--- src/rtl/exe_mdu_sequencer.sv ---
// Iterative multiply/divide sequencer beside the EXE-stage ALU; results land in HI/LO.
// Build option: MDU_EARLY_OUT_EN ends a multiply early once the remaining multiplier bits are zero.
module exe_mdu_sequencer #(
   parameter int WIDTH = 32,
   parameter int CNT_W = 6
) (
   input  logic             clk,
   input  logic             rst,
   input  logic             start,
   input  logic [1:0]       op,
   input  logic [WIDTH-1:0] val1,
   input  logic [WIDTH-1:0] val2,
   input  logic             flush,
   output logic             freeze,
   output logic             busy,
   output logic             done,
   output logic [WIDTH-1:0] hi,
   output logic [WIDTH-1:0] lo
);

   // state | meaning
   // IDLE  | waiting for a command
   // BUSY  | one multiply/divide iteration per cycle
   // DONE  | hi/lo hold the new result, done pulses
   typedef enum logic [1:0] {S_IDLE, S_BUSY, S_DONE} state_t;

   state_t             state, state_nxt;
   logic [CNT_W-1:0]   count;
   logic [2*WIDTH-1:0] acc, mcand;
   logic [WIDTH-1:0]   shreg;
   logic               is_div, neg_res, neg_rem;

   logic               accept, div_zero, last_iter, ge;
   logic [WIDTH-1:0]   mag1, mag2;
   logic [2*WIDTH-1:0] acc_step, prod_fix;
   logic [WIDTH:0]     rem_sh, rem_sub;
   logic [WIDTH-1:0]   rem_step, quo_step, rem_fix, quo_fix;

   assign accept   = (state == S_IDLE) && start && !flush;
   assign div_zero = op[1] && (val2 == '0);
   assign mag1     = (op[0] && val1[WIDTH-1]) ? -val1 : val1;
   assign mag2     = (op[0] && val2[WIDTH-1]) ? -val2 : val2;

   // Multiply: acc accumulates the left-shifting multiplicand for each set multiplier bit.
   assign acc_step = shreg[0] ? (acc + mcand) : acc;
   assign prod_fix = neg_res ? -acc_step : acc_step;

   // Restoring divide: partial remainder in acc[WIDTH-1:0], divisor in mcand[WIDTH-1:0].
   assign rem_sh   = {acc[WIDTH-1:0], shreg[WIDTH-1]};
   assign rem_sub  = rem_sh - {1'b0, mcand[WIDTH-1:0]};
   assign ge       = !rem_sub[WIDTH];
   assign rem_step = ge ? rem_sub[WIDTH-1:0] : rem_sh[WIDTH-1:0];
   assign quo_step = {shreg[WIDTH-2:0], ge};
   assign quo_fix  = neg_res ? -quo_step : quo_step;
   assign rem_fix  = neg_rem ? -rem_step : rem_step;

`ifdef MDU_EARLY_OUT_EN
   assign last_iter = (count == CNT_W'(1)) || (!is_div && (shreg[WIDTH-1:1] == '0));
`else
   assign last_iter = (count == CNT_W'(1));
`endif

   always_ff @(posedge clk) begin
      if (rst) state <= S_IDLE;
      else     state <= state_nxt;
   end

   always_comb begin
      state_nxt = state;
      case (state)
         S_IDLE:  if (accept) state_nxt = div_zero ? S_DONE : S_BUSY;
         S_BUSY:  if (flush) state_nxt = S_IDLE;
                  else if (last_iter) state_nxt = S_DONE;
         S_DONE:  state_nxt = S_IDLE;
         default: state_nxt = S_IDLE;
      endcase
   end

   always_comb begin
      busy   = (state != S_IDLE);
      done   = (state == S_DONE);
      freeze = !rst && (accept || (state == S_BUSY));
   end

   always_ff @(posedge clk) begin
      if (rst) begin
         count   <= '0;
         acc     <= '0;
         mcand   <= '0;
         shreg   <= '0;
         is_div  <= 1'b0;
         neg_res <= 1'b0;
         neg_rem <= 1'b0;
         hi      <= '0;
         lo      <= '0;
      end else begin
         case (state)
            S_IDLE: if (accept) begin
               count   <= CNT_W'(WIDTH);
               is_div  <= op[1];
               neg_res <= op[0] && (val1[WIDTH-1] ^ val2[WIDTH-1]);
               neg_rem <= op[0] && val1[WIDTH-1];
               acc     <= '0;
               if (op[1]) begin
                  mcand <= {{WIDTH{1'b0}}, mag2};
                  shreg <= mag1;
               end else begin
                  mcand <= {{WIDTH{1'b0}}, mag1};
                  shreg <= mag2;
               end
               if (div_zero) begin
                  hi <= val1;
                  lo <= '1;
               end
            end
            S_BUSY: if (!flush) begin
               count <= count - CNT_W'(1);
               if (is_div) begin
                  acc   <= {{WIDTH{1'b0}}, rem_step};
                  shreg <= quo_step;
               end else begin
                  acc   <= acc_step;
                  mcand <= mcand << 1;
                  shreg <= shreg >> 1;
               end
               // Result is registered on the way into DONE so it is visible while done pulses.
               if (last_iter) begin
                  if (is_div) begin
                     hi <= rem_fix;
                     lo <= quo_fix;
                  end else begin
                     {hi, lo} <= prod_fix;
                  end
               end
            end
            default: ;
         endcase
      end
   end

endmodule

--- config.mk ---
export PLATFORM = ihp-sg13g2
export DESIGN_NAME = exe_mdu_sequencer
export DESIGN_NICKNAME = d
export VERILOG_FILES = /design/src/rtl/exe_mdu_sequencer.sv
export SDC_FILE = /design/constraint.sdc
export NUM_CORES = 1
export LEC_CHECK = 0
export BUFFER_PORTS_ARGS = -buffer_cell sg13g2_buf_1
export CORE_MARGIN = 22
export CORE_UTILIZATION = 62
export CTS_BUF_LIST = sg13g2_buf_2 sg13g2_buf_4 sg13g2_buf_8
export DETAILED_ROUTE_END_ITERATION = 6
export PLACE_DENSITY = 0.9
export SLEW_MARGIN = 25
export SYNTH_ARGS = -nofsm -noshare
export SYNTH_HDL_FRONTEND = slang
export SYNTH_SLANG_ARGS = --single-unit
--- constraint.sdc ---
create_clock -name clk -period 3.99 [get_ports clk]
set_input_delay 0.1995 -clock clk [delete_from_list [all_inputs] [get_ports clk]]
set_output_delay 0.1995 -clock clk [all_outputs]
set_load 0.03 [all_outputs]
==> results.yml, run 1 <==
cts:
  clk_latency_ns: 0.31
  cts.clk_slew.worst_paths_ns: 0.04
  cts_num_sinks: 235
  cts_max_level: 3
  ctsHoldBuffers: 0
  numCtsBuffers: 39
  clockRootBuffer: "buf_8"
  ctsLongestPathBuffers: 3
  cts_tree: "done"
power_and_ir_drop:
  irDropWorstVdd_v: 0.00455
  cellPowerDensity_nw_per_um2: 146
  leakage_nw: 1900
floorplanning:
  die_w_um: 327
  die-area_um2: 107000
  io_pins: 137
  core-area_um2: 79100
  rows: 74
  initial_utilization: 0.627
  dieHeight_um: 327
  nWellTaps: 0
grt:
  grtUsageTotal: 0.158
  grt_overflow: 0
  grt_pass1_vias: 28800
  grt_max_degree: 9
  grt_pass1_wl_um: 199000
  antenna_found_initial: 1
finish:
  area_growth_syn_to_layout_pct: 5.29
  final_common_cell: "buf_1"
  layout_common_cells: "buf_1 (628), nor2_1 (573), nand2_1 (372)"
  layout.nets: 4606
  drive_above_1_share: 0.0295
  utilization: 0.660
worst_setup_path:
  crit_fanout: 8
  crit_type: "flop to flop"
  cp_top_family: "simple AND/OR/NAND/NOR gates"
  worst-endpoint-arrival_ns: 4.06
  max_stage_delay_ns: 0.34
  cpMaxStageDelayCell: "nand3_1"
  cp-start-kind: "flop"
  path_cells: "buf_1 -> nand2b_1 -> a221oi_1 -> o21ai_1 -> a21oi_2 -> and4_1 -> a221oi_1 -> a21oi_1 -> nand3_1 -> buf_1 -> buf_2 -> a21oi_1 -> xnor2_1 -> and4_1 -> nand4_1 -> buf_2 -> nand3b_1 -> buf_1 -> o21ai_1 -> xnor2_1 -> a21oi_1 -> o21ai_1 -> a21oi_1"
  critPathRequiredTime_ns: 4.18
  critPathCaptureType: "flop"
  r2r_slack_ns: 0.11
  cp_common_cell: "a21oi_1"
  path_buf_inv: 5
detailed_routing:
  drc: 0
  ant_nets: 0
  routed_wl_um: 136000
  drt-pass1-iter-count: 6
  first_iter_violations: 3279
  via_count: 32100
  viasPerCell: 7.06
  wl_per_cell_um: 29.9
timing:
  max_freq_mhz: 258
  finalSetupViolCount: 0
  whs_ns: 0.142
  min_period_ns: 3.88
  tightestPinTransition_ns: 0.472
  drv_fanout: 0
  skew_ns: 0.0191
  hold_viol: 0
  fin_crit_sh: 0.971
  drv_slew: 0
  slew_headroom: 0.812
synth:
  yosysSeqAreaShare: 0.232
  netlist_area_um2: 49600
  post_synth_num_cell_types: 40
  syn_inst: 4185
  synth.avg_cell_area_um2: 11.9
  synth.yosys.warnings: 1
  synth_seq_cells: 235
placement:
  dpl.hpwl_um: 111000
  io_buffers: 136
  place_congestion: 0.609
outcome:
  status: "finished clean"
run:
  drv_cap: 0
hold_path:
  hp-class: "primary input to flop"
area by class of cell:
class / count / area [µm²]
Timing Repair Buffer: 670 / 4980
Tie cell: 235 / 1710
Sequential cell: 235 / 11500
Multi-Input combinational cell: 3226 / 32300
Clock buffer: 41 / 967
Fill cell: 4169 / 26800
Antenna cell: 1 / 5.44
Inverter: 129 / 708
Clock inverter: 5 / 27.2
report_power, final:
group	switching [mW]	internal, mW	total, mW
sequential	0.111	3.38	3.49
combinational	1.75	0.913	2.66
clock	0.688	0.763	1.45
total	2.55	5.06	7.60
metrics by stage:
step	total power, mW	instance area, µm²	TNS (ns)	instances	setup WS, ns
final	7.60	52200	0	4542	0.114
after global routing	7.86	52200	-0.580	4542	-0.0953
after CTS	7.41	51600	0	4484	0.000753
after detailed placement	5.99	50600	-0.144	4438	-0.0421
after global placement	5.93	50600	0	4438	0.0638
after floorplan	5.41	51300	0	4419	0.523
state kept, by name, summed over array words and instances (netlist names):
register,cells
state,2
is_div,1
mcand,64
count,6
acc,64
neg_rem,1
hi,32
neg_res,1
shreg,32
lo,32
synthesized netlist by cell type:
cell,count,area share
a21o_1,70,0.018
a21oi_1,304,0.056
a21oi_2,5,0.0015
a221oi_1,138,0.040
a22oi_1,144,0.031
and2_1,92,0.017
and3_1,36,0.0092
and4_1,17,0.0050
buf_1,413,0.060
buf_16,1,0.00091
buf_2,109,0.020
buf_4,54,0.016
buf_8,17,0.0081
dfrbpq_1,235,0.23
inv_1,126,0.014
inv_2,3,0.00044
mux2_1,68,0.025
mux4_1,4,0.0031
nand2_1,372,0.054
nand2_2,1,0.00022
nand2b_1,127,0.023
nand2b_2,1,0.00029
nand3_1,125,0.023
nand3b_1,25,0.0064
nand4_1,60,0.013
nor2_1,574,0.084
nor2_2,6,0.0013
nor2b_1,70,0.013
nor2b_2,2,0.00051
nor3_1,189,0.035
nor3_2,1,0.00033
nor4_1,60,0.013
nor4_2,13,0.0057
o21ai_1,311,0.057
or2_1,61,0.011
or3_1,26,0.0067
or4_1,30,0.0088
tiehi,1,0.00015
xnor2_1,189,0.055
xor2_1,105,0.031
worst register-to-register path, delay by kind of cell (launching register included):
kind,cells,stage delay [ns]
DFF,1,0.24
and+or+nand+nor,6,1.28
buffers and inverters,5,0.71
xor gates and xnor gates,2,0.28
AOI/OAI and AO/OA,10,1.26
layer usage:
metal,GRT usage,wire length (µm),up-vias
Metal4,0.0286,19900,218
Metal2,0.368,56000,14400
Metal5,0.000832,1720,-
Metal3,0.249,58300,2612
Metal1,-,-,14900
worst paths after layout:
check	startpoint	to	depth (start not counted)
worst max-delay path	mcand[7]$_SDFFE_PP0P_	hi[28]$_SDFFE_PP0P_	23
worst min-delay path	start	state[0]$_SDFFE_PP0P_	3
worst max register to register	mcand[7]$_SDFFE_PP0P_	hi[28]$_SDFFE_PP0P_	23
worst min register to register	hi[13]$_SDFFE_PP0P_	hi[13]$_SDFFE_PP0P_	2
kinds of logic (layout without fill, tap and decap cells):
| family | count (synthesis) | after routing | synth area share |
|---|---|---|---|
| and+or+nand+nor | 1888 | 1888 | 0.331 |
| AOI/OAI and AO/OA | 972 | 972 | 0.204 |
| xor gates and xnor gates | 294 | 294 | 0.0860 |
| DFF | 235 | 235 | 0.232 |
| muxes | 72 | 72 | 0.0279 |
| other | 1 | 236 | 0.000146 |
| buffers and inverters | 723 | 845 | 0.119 |
repair_timing:
action / CTS / global route
endpoints found under the setup margin: 0 / 38
hold endpoints to repair: 0 / 0
setup buffers: 0 / 57
gates resized for setup: 0 / 32
No activity file was read; power rests on OpenSTA's default activity.
==> run 2, diff against run 1 <==
--- a/config.mk
+++ b/config.mk
@@ -5,12 +5,12 @@
 export SDC_FILE = /design/constraint.sdc
 export NUM_CORES = 1
 export LEC_CHECK = 0
-export BUFFER_PORTS_ARGS = -buffer_cell sg13g2_buf_1
+export BUFFER_PORTS_ARGS = -buffer_cell sg13g2_buf_4
 export CORE_MARGIN = 22
 export CORE_UTILIZATION = 62
 export CTS_BUF_LIST = sg13g2_buf_2 sg13g2_buf_4 sg13g2_buf_8
 export DETAILED_ROUTE_END_ITERATION = 6
-export PLACE_DENSITY = 0.9
+export PLACE_DENSITY = 0.91
 export SLEW_MARGIN = 25
 export SYNTH_ARGS = -nofsm -noshare
 export SYNTH_HDL_FRONTEND = slang
==> run 2 against run 1 <==
Against the previous run: clock power barely moved; wire length up 0.66%; die area stayed put; register-to-register slack got worse by 0.10 ns; maximum frequency decreased by 2.5%; largest power group unchanged.
==> results.yml, run 2 (synthesis results as in run 1) <==
timing:
  rsz0062_at_grt: "yes"
  hold_viol: 0
  drv_slew: 0
  fin_crit_sh: 0.996
  max_freq_mhz: 252
  finalSetupViolCount: 0
  tightestPinTransition_ns: 0.583
  drv_fanout: 0
  slew_headroom: 0.768
  skew_ns: 0.0213
  layout_setup_ws_ns: 0.0143
  min_period_ns: 3.98
cts:
  ctsHoldBuffers: 0
  cts_tree: "done"
  clk_latency_ns: 0.31
  clockRootBuffer: "buf_8"
  ctsLongestPathBuffers: 3
  numCtsBuffers: 39
  cts.clk_slew.worst_paths_ns: 0.04
  cts_num_sinks: 235
  cts_max_level: 3
grt:
  grt_pass1_vias: 28800
  grtUsageTotal: 0.159
  antenna_found_initial: 0
  grt_pass1_wl_um: 200000
  grt_max_degree: 9
  grt_overflow: 0
finish:
  layout.nets: 4599
  area_growth_syn_to_layout_pct: 7.15
  final_area_um2: 53200
  drive_above_1_share: 0.0607
  reg.largest.list: "acc x64, mcand x64"
  layout_common_cells: "nor2_1 (570), buf_1 (490), nand2_1 (372)"
  antenna_cells: 0
  final_common_cell: "nor2_1"
detailed_routing:
  first_iter_violations: 3335
  drc: 0
  drt-pass1-iter-count: 6
  wl_per_cell_um: 30.2
  routed_wl_um: 137000
  via_count: 32200
  ant_nets: 0
  viasPerCell: 7.11
placement:
  place_congestion: 0.623
  postPlaceCellArea_um2: 51500
  io_buffers: 136
  post-place-ws_ns: -0.0485
  dpl.hpwl_um: 111000
worst_setup_path:
  crit_type: "flop to flop"
  critPathRequiredTime_ns: 4.16
  cp-start-kind: "flop"
  crit_fanout: 7
  critPathCaptureType: "flop"
  worst-endpoint-arrival_ns: 4.15
power_and_ir_drop:
  irDropWorstVdd_v: 0.00588
  cellPowerDensity_nw_per_um2: 145
  leakage_nw: 1880
floorplanning:
  initial_utilization: 0.627
  die_w_um: 327
  rows: 74
  dieHeight_um: 327
  die-area_um2: 107000
  io_pins: 137
  core-area_um2: 79100
  nWellTaps: 0
outcome:
  status: "finished clean"
hold_path:
  hp-class: "primary input to flop"
run:
  drv_cap: 0
## run 2: changes by cell type in the layout (fill, tap and decap cells not counted), moves of 3 or more
cell / before / now
nor3_1: 188 / 185
nor3_2: 2 / 5
a21oi_2: 9 / 6
buf_4: 2 / 138
nor2_2: 7 / 10
buf_2: 38 / 34
dfrbpq_2: 0 / 4
buf_1: 628 / 490
dfrbpq_1: 235 / 231
inv_1: 131 / 128
nor2_1: 573 / 570
a21oi_1: 300 / 303
## run 2: path summary, 6_finish.rpt
kind / startpoint / end / slack [ns] / depth (start not counted)
worst max-delay path: acc[0]$_SDFFE_PP0P_ / hi[21]$_SDFFE_PP0P_ / 0.01 / 23
worst min-delay path: rst / hi[8]$_SDFFE_PP0P_ / 0.05 / 2
worst max register to register: acc[0]$_SDFFE_PP0P_ / hi[21]$_SDFFE_PP0P_ / 0.01 / 23
worst min register to register: hi[3]$_SDFFE_PP0P_ / hi[3]$_SDFFE_PP0P_ / 0.30 / 2
## run 2: per-stage QoR
stage	TNS (ns)	hold slack, ns	instances	power, mW	utilization
final	0	0.0477	4533	7.70	0.672
after CTS	0	0.0199	4485	7.49	0.665
after floorplan	0	0.291	4419	5.41	-
after global placement	-0.0225	0.284	4436	6.01	0.652
after detailed placement	-0.0501	0.293	4436	6.07	0.652
after global routing	-0.635	0.0149	4533	7.94	0.672
## run 2: metal layers
layer | GRT usage | vias up | wire length (µm)
Metal2 | 0.373 | 14500 | 57500
Metal1 | - | 14900 | -
Metal4 | 0.0231 | 175 | 18600
Metal3 | 0.247 | 2674 | 58100
Metal5 | 0.00618 | - | 2450
## run 2: area by class of cell
class                      instances  area [µm²]
multi-input combinational       3226       32300
clock inverter                     4        23.6
timing repair buffer             663        5890
clock buffer                      41         967
fill                            4049       25900
tie                              235        1710
sequential                       235       11500
inverter                         129         709
## run 2: timing repair
action                     in CTS  in global routing
pin swaps                       2                 42
resized for setup               0                 44
setup buffers                   4                 48
setup endpoints to repair       5                 25
## run 2: critical path, stage by stage, from the launching register on
cell and delay, ns:
dfrbpq_1 0.19, buf_1 0.17, nand2b_1 0.11, a221oi_1 0.25
o21ai_1 0.14, a221oi_1 0.15, buf_2 0.12, buf_1 0.19
nand3_1 0.15, nand3_1 0.10, nand4_1 0.25, nor4_1 0.38
mux2_1 0.18, a221oi_1 0.06, nor4_2 0.13, buf_1 0.14
nand3_1 0.23, buf_1 0.15, o21ai_1 0.12, xor2_1 0.21
a21oi_1 0.12, o21ai_1 0.10, a22oi_1 0.11, nor2_1 0.08
## run 2: where the power goes
part / switching, mW / internal (mW)
Sequential: 0.115 / 3.38
Clock: 0.691 / 0.763
Combinational: 1.77 / 0.970
==> run 3, diff against run 2 <==
--- a/config.mk
+++ b/config.mk
@@ -6,11 +6,12 @@
 export NUM_CORES = 1
 export LEC_CHECK = 0
 export BUFFER_PORTS_ARGS = -buffer_cell sg13g2_buf_4
+export CAP_MARGIN = 10
 export CORE_MARGIN = 22
 export CORE_UTILIZATION = 62
 export CTS_BUF_LIST = sg13g2_buf_2 sg13g2_buf_4 sg13g2_buf_8
 export DETAILED_ROUTE_END_ITERATION = 6
-export PLACE_DENSITY = 0.91
+export PLACE_DENSITY = 0.85
 export SLEW_MARGIN = 25
 export SYNTH_ARGS = -nofsm -noshare
 export SYNTH_HDL_FRONTEND = slang
==> run 3 against run 2 <==
Against the previous run: first-iteration DRC count down 6.6%; largest cell class unchanged; final cell count up 0.20%; cell area up 0.12%; wire length up 0.67%; sequential cell count unchanged; highest routed layer unchanged; total power up 0.24%.
==> results.yml, run 3 (synthesis results as in run 1) <==
outcome:
  status: "finished clean"
worst_setup_path:
  crit_fanout: 8
  cp-start-kind: "primary input"
  cp-endpoint: "lo[22]$_SDFFE_PP0P_"
  worst-endpoint-arrival_ns: 3.99
  crit_start: "val2[0]"
  reg2reg_from: "mcand[1]$_SDFFE_PP0P_"
  timing.rr.end: "hi[26]$_SDFFE_PP0P_"
  critPathCaptureType: "flop"
  rr_worst_depth: 25
  r2r_slack_ns: 0.18
  crit_type: "primary input to flop"
  critPathRequiredTime_ns: 4.16
cts:
  cts_tree: "done"
  ctsHoldBuffers: 0
  numCtsBuffers: 39
  clockRootBuffer: "buf_8"
  ctsLongestPathBuffers: 3
  clk_latency_ns: 0.32
  cts_num_sinks: 235
  cts.clk_slew.worst_paths_ns: 0.04
  cts_max_level: 3
finish:
  final_cells: 4542
  drive_above_1_share: 0.0583
  final_common_cell: "nor2_1"
  area_growth_syn_to_layout_pct: 7.27
  reg.largest.list: "acc x64, mcand x64"
  antenna_cells: 0
  fillers: 4198
  layout.nets: 4608
  layout_common_cells: "nor2_1 (572), buf_1 (500), nand2_1 (372)"
power_and_ir_drop:
  irDropWorstVdd_v: 0.00520
  cellPowerDensity_nw_per_um2: 145
  leakage_nw: 1850
grt:
  grt_pass1_wl_um: 203000
  grt_pass1_vias: 29000
  grtUsageTotal: 0.161
  antenna_found_initial: 0
  grt_max_degree: 9
  grt_overflow: 0
detailed_routing:
  via_count: 31700
  routed_wl_um: 138000
  viasPerCell: 6.97
  wl_per_cell_um: 30.3
  drt-pass1-iter-count: 5
  first_iter_violations: 3114
  drc: 0
  ant_nets: 0
timing:
  skew_ns: 0.0212
  slew_headroom: 0.747
  finalSetupViolCount: 0
  tightestPinTransition_ns: 0.634
  drv_slew: 0
  min_period_ns: 3.82
  hold_viol: 0
  max_freq_mhz: 262
  rsz0062_at_grt: "yes"
  drv_fanout: 0
  fin_crit_sh: 0.957
  layout_setup_ws_ns: 0.172
  whs_ns: 0.0702
  setup_tns_ns: 0
run:
  drv_cap: 0
placement:
  io_buffers: 136
  dpl.hpwl_um: 113000
  place_congestion: 0.620
  placed_cells: 4448
  post-place-ws_ns: -0.0747
floorplanning:
  die_w_um: 327
  die-area_um2: 107000
  initial_utilization: 0.627
  io_pins: 137
  dieHeight_um: 327
  rows: 74
  nWellTaps: 0
  core-area_um2: 79100
hold_path:
  hp-class: "primary input to flop"
==> run 3: cell types whose count changed in the layout (fill, tap and decap cells not counted), moves of 2 or more <==
cell / delta
buf_2: -3
nor2b_1: +2
nor3_2: -2
buf_4: +2
dfrbpq_2: -4
nor2_1: +2
nor3_1: +2
nor4_2: +2
dfrbpq_1: +4
buf_1: +10
nor2_2: -2
nor2b_2: -2
nor4_1: -2
==> run 3: area by class of cell <==
class	count	area, µm²	area share
multi-input combinational	3226	32300	0.608
tie	235	1710	0.0321
inverter	129	708	0.0133
sequential	235	11500	0.216
clock inverter	4	23.6	0.000443
clock buffer	41	967	0.0182
timing repair buffer	672	5970	0.112
==> run 3: metrics by stage <==
stage               total power [mW]  utilization  instance area, µm²
floorplan                       5.41            -               51300
global placement                6.06        0.653               51600
detailed placement              6.11        0.653               51600
CTS                             7.53        0.666               52600
global route                    7.97        0.673               53200
finish                          7.71        0.673               53200
==> run 3: worst min-delay path by stage <==
| stage | endpoint | cells after the start | startpoint | slack (ns) |
|---|---|---|---|---|
| 6_report | shreg[24]$_SDFFE_PP0P_ | 2 | rst | 0.07 |
| 5_1_grt | shreg[22]$_SDFFE_PP0P_ | 2 | rst | 0.02 |
| 4_1_cts | shreg[22]$_SDFFE_PP0P_ | 2 | rst | 0.04 |
| 3_5_place_dp | hi[7]$_SDFFE_PP0P_ | 2 | hi[7]$_SDFFE_PP0P_ | 0.30 |
| 3_3_place_gp | hi[6]$_SDFFE_PP0P_ | 2 | hi[6]$_SDFFE_PP0P_ | 0.29 |
| 2_1_floorplan | mcand[63]$_SDFFE_PP0P_ | 2 | mcand[63]$_SDFFE_PP0P_ | 0.29 |
==> run 3: critical path, cell delays in order <==
cell      delay, ns
buf_4          0.07
or4_1          0.25
nor4_2         0.20
nand3b_1       0.21
or4_1          0.22
or4_1          0.18
or4_1          0.19
or4_1          0.21
nor4_2         0.26
nand2_1        0.13
nor3_1         0.15
nor2b_1        0.17
nand3b_1       0.20
nand2_1        0.12
nand2_1        0.27
nor2_1         0.28
buf_2          0.24
nand3_1        0.11
nor2_1         0.22
nor3_1         0.08
==> run 3: what timing repair did <==
action	4_1_cts	5_1_grt
endpoints found under the setup margin	2	33
pin swaps	1	33
setup buffers	2	47
cloned	0	0
gates resized for setup	0	33
==> run 3: per-layer routing <==
layer,up-vias,wire length (µm),track usage
Metal1,14900,-,-
Metal2,14400,59700,0.379
Metal4,123,16700,0.0235
Metal3,2218,59400,0.252
Metal5,-,1830,0.00570
==> run 3: power by group <==
group          internal [mW]  switching (mW)
Combinational          0.980            1.78
Sequential              3.38           0.110
Clock                  0.763           0.701
